===== src/rtl/muldiv_unit.sv =====
// Iterative unsigned multiply (shift-add) / divide (restoring) unit with a
// start/busy/done handshake; results and flags are held until the next completion.
module muldiv_unit #(
   parameter int WIDTH = 8,
   parameter int CNT_W = 4
) (
   input  logic             clk,
   input  logic             rst,
   input  logic             start,
   input  logic             op,
   input  logic [WIDTH-1:0] a,
   input  logic [WIDTH-1:0] b,
   output logic             busy,
   output logic             done,
   output logic             imul,
   output logic             idiv,
   output logic [WIDTH-1:0] lo_out,
   output logic [WIDTH-1:0] hi_out,
   output logic [7:0]       flags_out
);

   typedef enum logic [1:0] {S_IDLE, S_RUN, S_DONE} state_t;

   state_t             state, state_nxt;
   logic [CNT_W-1:0]   cnt;
   logic               op_q;
   logic [WIDTH-1:0]   a_q, b_q;
   logic [2*WIDTH:0]   acc, acc_nxt;
   logic [WIDTH:0]     mul_sum, rem_sh, trial;
   logic [WIDTH-1:0]   res_lo, res_hi;
   logic [7:0]         res_flags;
   logic               last_iter, div_zero;

   assign last_iter = (state == S_RUN) && (cnt == CNT_W'(WIDTH - 1));
   assign div_zero  = op && (b == '0);

   // NOTE: sequential state uses non-blocking (<=) so every flop samples pre-edge values.
   always_ff @(posedge clk) begin
      if (rst) state <= S_IDLE;
      else     state <= state_nxt;
   end

   // NOTE: assign a default before the case so no path leaves state_nxt unassigned (no latch).
   always_comb begin
      state_nxt = state;
      case (state)
         S_IDLE:  if (start) state_nxt = div_zero ? S_DONE : S_RUN;
         S_RUN:   if (last_iter) state_nxt = S_DONE;
         S_DONE:  state_nxt = S_IDLE;
         default: state_nxt = S_IDLE;
      endcase
   end

   always_comb begin
      busy = (state != S_IDLE);
      done = (state == S_DONE);
      imul = done && !op_q;
      idiv = done && op_q;
   end

   // One iteration: acc holds {carry, hi, lo} for multiply and {0, rem, quot} for divide.
   always_comb begin
      mul_sum = {1'b0, acc[2*WIDTH-1:WIDTH]} + {1'b0, a_q};
      rem_sh  = acc[2*WIDTH-1:WIDTH-1];
      trial   = rem_sh - {1'b0, b_q};
      if (op_q) begin
         acc_nxt = {1'b0,
                    trial[WIDTH] ? rem_sh[WIDTH-1:0] : trial[WIDTH-1:0],
                    acc[WIDTH-2:0], ~trial[WIDTH]};
      end else if (acc[0]) begin
         acc_nxt = {1'b0, mul_sum, acc[WIDTH-1:1]};
      end else begin
         acc_nxt = {1'b0, acc[2*WIDTH:1]};
      end
   end

   always_comb begin
      res_lo    = acc_nxt[WIDTH-1:0];
      res_hi    = acc_nxt[2*WIDTH-1:WIDTH];
      res_flags = '0;
      if (op_q) begin
         res_flags[0] = (res_lo == '0);
      end else begin
         res_flags[0] = (acc_nxt[2*WIDTH-1:0] == '0);
         res_flags[1] = (res_hi != '0);
      end
   end

   // NOTE: operand/accumulator registers are reset too, so an aborted run leaves no stale state.
   always_ff @(posedge clk) begin
      if (rst) begin
         cnt       <= '0;
         op_q      <= 1'b0;
         a_q       <= '0;
         b_q       <= '0;
         acc       <= '0;
         lo_out    <= '0;
         hi_out    <= '0;
         flags_out <= '0;
      end else begin
         case (state)
            S_IDLE: begin
               if (start) begin
                  a_q  <= a;
                  b_q  <= b;
                  op_q <= op;
                  cnt  <= '0;
                  acc  <= {{(WIDTH+1){1'b0}}, op ? a : b};
                  if (div_zero) begin
                     lo_out    <= '1;
                     hi_out    <= a;
                     flags_out <= 8'h04;
                  end
               end
            end
            S_RUN: begin
               acc <= acc_nxt;
               cnt <= cnt + CNT_W'(1);
               if (last_iter) begin
                  lo_out    <= res_lo;
                  hi_out    <= res_hi;
                  flags_out <= res_flags;
               end
            end
            default: ;
         endcase
      end
   end

endmodule


===== config.mk =====
export PLATFORM = asap7
export DESIGN_NAME = muldiv_unit
export DESIGN_NICKNAME = d
export VERILOG_FILES = /design/src/rtl/muldiv_unit.sv
export SDC_FILE = /design/constraint.sdc
export NUM_CORES = 1
export LEC_CHECK = 0
export ABC_AREA = 0
export BUFFER_PORTS_ARGS = -buffer_cell BUFx4_ASAP7_75t_R
export CORE_ASPECT_RATIO = 1.75
export CORE_MARGIN = 3
export CORE_UTILIZATION = 60
export CORNER = TC
export CTS_CLUSTER_SIZE = 25
export DETAILED_ROUTE_END_ITERATION = 8
export PLACE_DENSITY = 0.82
export SETUP_SLACK_MARGIN = 5.0
export SYNTH_ARGS = -nofsm -noshare
export SYNTH_HDL_FRONTEND = slang
export SYNTH_SLANG_ARGS = --single-unit
export TNS_END_PERCENT = 30

===== constraint.sdc =====
# times in ps, capacitances in fF
create_clock -name clk -period 560 [get_ports clk]
set_input_delay 112 -clock clk [delete_from_list [all_inputs] [get_ports clk]]
set_output_delay 112 -clock clk [all_outputs]
set_load 2 [all_outputs]

==> impl_metrics.toml, run 1 <==
[status]
status = "complete, no violations"

[placed_design]
post-place-cells = 623
dp_slack_ps = 90.2
portBuffers = 42
dp_hpwl_mm = 1.26
gp_congestion = 0.605

[floorplanning]
initial_core_util_pct = 61.7
fp.dieH_um = 19.5
die_w_um = 13.7
dieArea_um2 = 268
core_area_um2 = 101
pin_count = 48
rows = 49

[final_layout]
final_cells = 638
final_cell_mix = "INVx1 (63), DFFHQNx1 (58), BUFx4 (51), AO21x1 (42), OA211x2 (40)"
fin_nets = 559
diodes = 0
final_common_cell = "INVx1"
drive_gt1_share_pct = 35.9
areaGrowthSynthToFinish_pct = 9.20
final_util_pct = 67.4

[worst_setup_path]
worst-setup-path-type = "reg -> reg"
cp_slowest_stage_delay_ps = 86
path_delay_family = "adder cells"
critPathMaxFanout = 8
crit_path_cell_trace = "FAx1 -> INVx1 -> FAx1 -> MAJx2 -> MAJx2 -> XNOR2x2 -> OA31x2 -> AO211x2 -> OA211x2 -> AO31x2 -> AO21x2"
worstPathArrival_ps = 532
worst_path_max_delay_cell = "DFFHQNx1"
cp.required_ps = 618
crit_path_end_kind = "flop"
worstPathBufferInverterCount = 1
worstSetupStartpointType = "flop"

[logic_synthesis]
syn_inst = 519
yosysUniqueCellTypes = 49
ys_warn_count = 1
syn-cell-area_um2 = 62.6
synth_seq_cells = 58
synth_flop_cell = "DFFHQNx1"
async_reset_ff_share_pct = 0
ys_seq_area_share_pct = 27.0
avgSynthCellArea_um2 = 0.121

[route]
drc_errors = 0
first_iter_violations = 162
viasPerCell = 7.90
dr.pass1.iters = 4
drt-total-wl_mm = 1.62
ant_nets = 0
wire_per_inst_um = 2.53
vias = 5039

[sta]
rsz0062_at_grt = "no"
fin_ws_ps = 86.2
fin_skew_ps = 3.45
period_needed_ps = 474
whs_ps = 60.5
setup_viol = 0
slew_viol_final = 0
hold_violations = 0
period_share_pct = 84.6
fmax_mhz = 2110
slew_headroom_pct = 31.3
fin_setup_tns_ps = 0
worst_slew_pin_slew_ps = 220

[global_routing]
gr-usage-m3_pct = 16.7
grt_pass1_vias = 4560
overflow = 0
use_m2_pct = 11.4
m4_usage_pct = 3.11
grt_usage_pct = 7.03
grt_max_degree = 39
grt_pass1_wl_mm = 2.43
gr-max-usage-layer = "M3"

[clock_tree]
postCtsSetupBuffers = 0
root_buffer = "BUFx4"
cts_sinks = 58
clk_latency_ps = 61
cts_resized = 0
cts_buffers = 9
ctsHoldBuffers = 0
clk_path_buf_depth = 2
cts.clk_slew.worst_paths_ps = 19
cts_tree = "done"
ctsHtreeMaxLevel = 3

[power_and_ir_drop]
comb_power_share_pct = 34.1
p_sw_share_pct = 32.5
peakVddDrop_uv = 1710
p_int_uw = 261
leakagePower_uw = 0.0596
p_per_area_mw_per_mm2 = 5660
pwr-share-seq_pct = 38.8
p_sw_uw = 126
p_clk_share_pct = 27.2

[flow_run]
drv_cap = 0

[min_path]
hp-class = "reg -> reg"
-- power by group through the flow --
stage          Combinational [uW]  Sequential [uW]  Clock (uW)
2_1_floorplan                 116              148           0
3_3_place_gp                  128              154           0
3_5_place_dp                  130              154           0
4_1_cts                       130              150         105
5_1_grt                       136              150         109
6_report                      132              150         105
-- final timing paths --
path	from	end	slack (ps)	cells past startpoint
hold / removal	cnt[2]	cnt[2]	60	1
setup / recovery	acc[8]	flags_out[0]	86	11
setup reg to reg	acc[8]	flags_out[0]	86	11
hold reg to reg	cnt[2]	cnt[2]	60	1
-- Yosys cell counts, types with 5 or more instances --
cell type  instances  area [um2]
INVx1             63        2.76
DFFHQNx1          58        16.9
AO21x1            42        3.67
OA211x2           40        4.67
BUFx2             34        2.48
OR3x1             34        2.97
NAND2x1           33        2.89
AND2x2            28        2.45
NOR2x1            15        1.31
AO221x1           14        2.04
AOI21x1           13        1.52
XNOR2x2           13        2.08
AND3x1            11       0.962
OR2x2             10       0.875
OR4x1             10        1.02
MAJx2              8        1.05
OA21x2             8       0.816
BUFx6f             7        1.02
OAI21x1            7       0.816
AND4x1             5       0.510
AO32x1             5       0.583
-- sequential cells by signal, indices dropped and copies added, names as in the netlist --
| register | count |
|---|---|
| cnt | 4 |
| flags_out | 3 |
| state | 2 |
| acc | 16 |
| hi_out | 8 |
| a_q | 8 |
| b_q | 8 |
| lo_out | 8 |
| op_q | 1 |
-- cell type report --
type / instances / area [um2]
multi-input combinational: 348 / 38.8
fill: 532 / 33.1
sequential: 58 / 16.9
timing repair buffer: 46 / 4.64
inverter: 68 / 3.08
tap: 98 / 2.86
clock buffer: 15 / 1.88
tie: 5 / 0.219
-- logic make-up (layout without fill, tap and decap cells) --
family / after synthesis / after routing / synth area share [%]
buffers and inverters: 112 / 129 / 11.0
AOI/OAI and AO/OA: 162 / 162 / 31.5
DFF: 58 / 58 / 27.0
other: 1 / 5 / 0.0698
xor gates and xnor gates: 18 / 18 / 4.68
and+or+nand+nor: 157 / 157 / 23.1
adders and majority gates: 11 / 11 / 2.65
-- through the flow --
step,cell area [um2],power [uW]
after global routing,68.4,395
final,68.4,387
after CTS,68.4,385
after floorplan,62.8,264
after detailed placement,66.5,284
after global placement,66.5,282
-- layer usage --
| layer | share of wire (%) | routed length, um | vias up |
|---|---|---|---|
| M1 | - | - | 1843 |
| M5 | 4.5 | 73 | 0 |
| M7 | 0 | 0 | - |
| M6 | 0 | 0 | 0 |
| M4 | 12 | 186 | 55 |
| M3 | 56 | 905 | 370 |
| M2 | 28 | 452 | 2771 |
Note: power is estimated with default switching activity, not from simulation.
==> run 2, diff against run 1 <==
- CORE_UTILIZATION: 60 -> 54
- PLACE_DENSITY: 0.82 -> 0.78
- clock period: 560 -> 400 ps (I/O delays scaled with it)
==> run 2 against run 1 <==
Net effect:
- the flow now finishes with violations (negative setup slack)
- sequential power up 36%
- hold slack worse by 5.7 ps
- clock power up 28%
==> impl_metrics.toml, run 2 (synthesis gave the netlist of run 1 again) <==
[clock_tree]
cts_buffers = 9
ctsHoldBuffers = 0
clk_latency_ps = 61
cts_sinks = 58
clk_path_buf_depth = 2
ctsHtreeMaxLevel = 3
root_buffer = "BUFx4"
cts.clk_slew.worst_paths_ps = 21
cts_tree = "done"

[final_layout]
largest_reg_flops = 16
drive_gt1_share_pct = 41.0
multi_input_area_um2 = 38.8
diodes = 0
final_cell_mix = "INVx1 (63), DFFHQNx1 (58), BUFx4 (51), BUFx3 (47), AO21x1 (42)"
fin_nets = 604
areaGrowthSynthToFinish_pct = 15.5
final_area_um2 = 72.3
top_register = "acc"
seqCellArea_um2 = 16.9
final_common_cell = "INVx1"
num-fill-cells = 583

[floorplanning]
core_area_um2 = 112
pin_count = 48
die_w_um = 14.1
initial_core_util_pct = 56.1
rows = 51
fp.dieH_um = 20.2
dieArea_um2 = 286

[power_and_ir_drop]
p_per_area_mw_per_mm2 = 7550
peakVddDrop_uv = 1970
leakagePower_uw = 0.0666
finalPower_uw = 546

[min_path]
hp-class = "in -> reg"
hold_depth = 2

[route]
ant_nets = 0
drt-total-wl_mm = 1.69
dr.pass1.iters = 5
viasPerCell = 7.65
vias = 5254
wire_per_inst_um = 2.46
first_iter_violations = 161
drc_errors = 0

[worst_setup_path]
worst-setup-path-type = "reg -> reg"
worst_path_max_delay_cell = "DFFHQNx1"
reg2reg_depth = 13
worstSetupStartpointType = "flop"
worstPathArrival_ps = 477
cp.required_ps = 449
cp_slowest_stage_delay_ps = 57
worstPathBufferInverterCount = 2
critPathMaxFanout = 5
path_delay_family = "simple AND/OR/NAND/NOR gates"
crit_path_end_kind = "flop"
crit_path_cell_trace = "INVx1 -> AND2x2 -> FAx1 -> BUFx3 -> NOR2x1 -> AO221x2 -> AOI221x1 -> OR3x1 -> OR4x1 -> AND5x1 -> AND4x1 -> AO31x2 -> AO21x2"
cp.depth = 13

[sta]
fmax_mhz = 2340
slew_headroom_pct = 50.8
setup_viol = 14
fin_setup_tns_ps = -150
hold_violations = 0
worst_slew_pin_slew_ps = 157
fin_ws_ps = -27.8
rsz0062_at_grt = "yes"
period_needed_ps = 428
period_share_pct = 107
slew_viol_final = 0
fin_skew_ps = 3.97

[placed_design]
portBuffers = 42
place_area_um2 = 70.2
gp_congestion = 0.660
dp_hpwl_mm = 1.35
dp_slack_ps = -20.5

[global_routing]
grt_pass1_wl_mm = 2.52
overflow = 0
grt_usage_pct = 6.99
grt_max_degree = 38
grt_pass1_vias = 4681

[status]
status = "finished with violations"
violations = "negative setup slack"

[flow_run]
drv_cap = 0
run 2: cell count changes in the layout (fill, tap and decap cells not counted), sizes merged:
cell	previous run	this run
INV	68	69
BUF	61	105
run 2: worst paths after layout:
| kind | from | endpoint | slack (ps) |
|---|---|---|---|
| min reg2reg | cnt[2] | cnt[2] | 60 |
| max | b_q[0] | flags_out[0] | -28 |
| min | rst | cnt[1] | 55 |
| max reg2reg | b_q[0] | flags_out[0] | -28 |
run 2: power breakdown:
group	internal, uW	switching, uW
sequential	191	13.5
clock	71.5	62.3
combinational	102	107
total	364	182
run 2: area by class of cell:
| class | count | share of cell area [%] |
|---|---|---|
| sequential | 58 | 23.4 |
| clock inverter | 1 | 0.101 |
| tie | 5 | 0.302 |
| inverter | 68 | 4.25 |
| clock buffer | 14 | 2.20 |
| multi-input combinational | 348 | 53.6 |
| timing repair buffer | 91 | 12.0 |
| tap | 102 | 4.11 |
run 2: stage by stage:
stage / util (%) / std cells / hold slack [ps]
final: 64.9 / 687 / 54.8
after global placement: 63.0 / 667 / 58.1
after detailed placement: 63.0 / 667 / 58.8
after CTS: 64.7 / 685 / 54.0
after global routing: 64.9 / 687 / 55.4
after floorplan: - / 523 / 56.4
run 2: repair_timing:
action	in CTS	in global routing
endpoints found under the setup margin	14	19
resized for setup	1	0
setup buffers	3	2
pin swaps	11	17
run 2: layer usage:
| layer | vias up | GRT usage [%] | wire, um | part of all wire (%) |
|---|---|---|---|---|
| M1 | 1934 | - | - | - |
| M2 | 2832 | 11.5 | 459 | 27 |
| M3 | 406 | 16.3 | 934 | 55 |
| M4 | 82 | 2.74 | 191 | 11 |
| M5 | 0 | 3.06 | 108 | 6.4 |
| M6 | 0 | 0 | 0 | 0 |
| M7 | - | 0 | 0 | 0 |
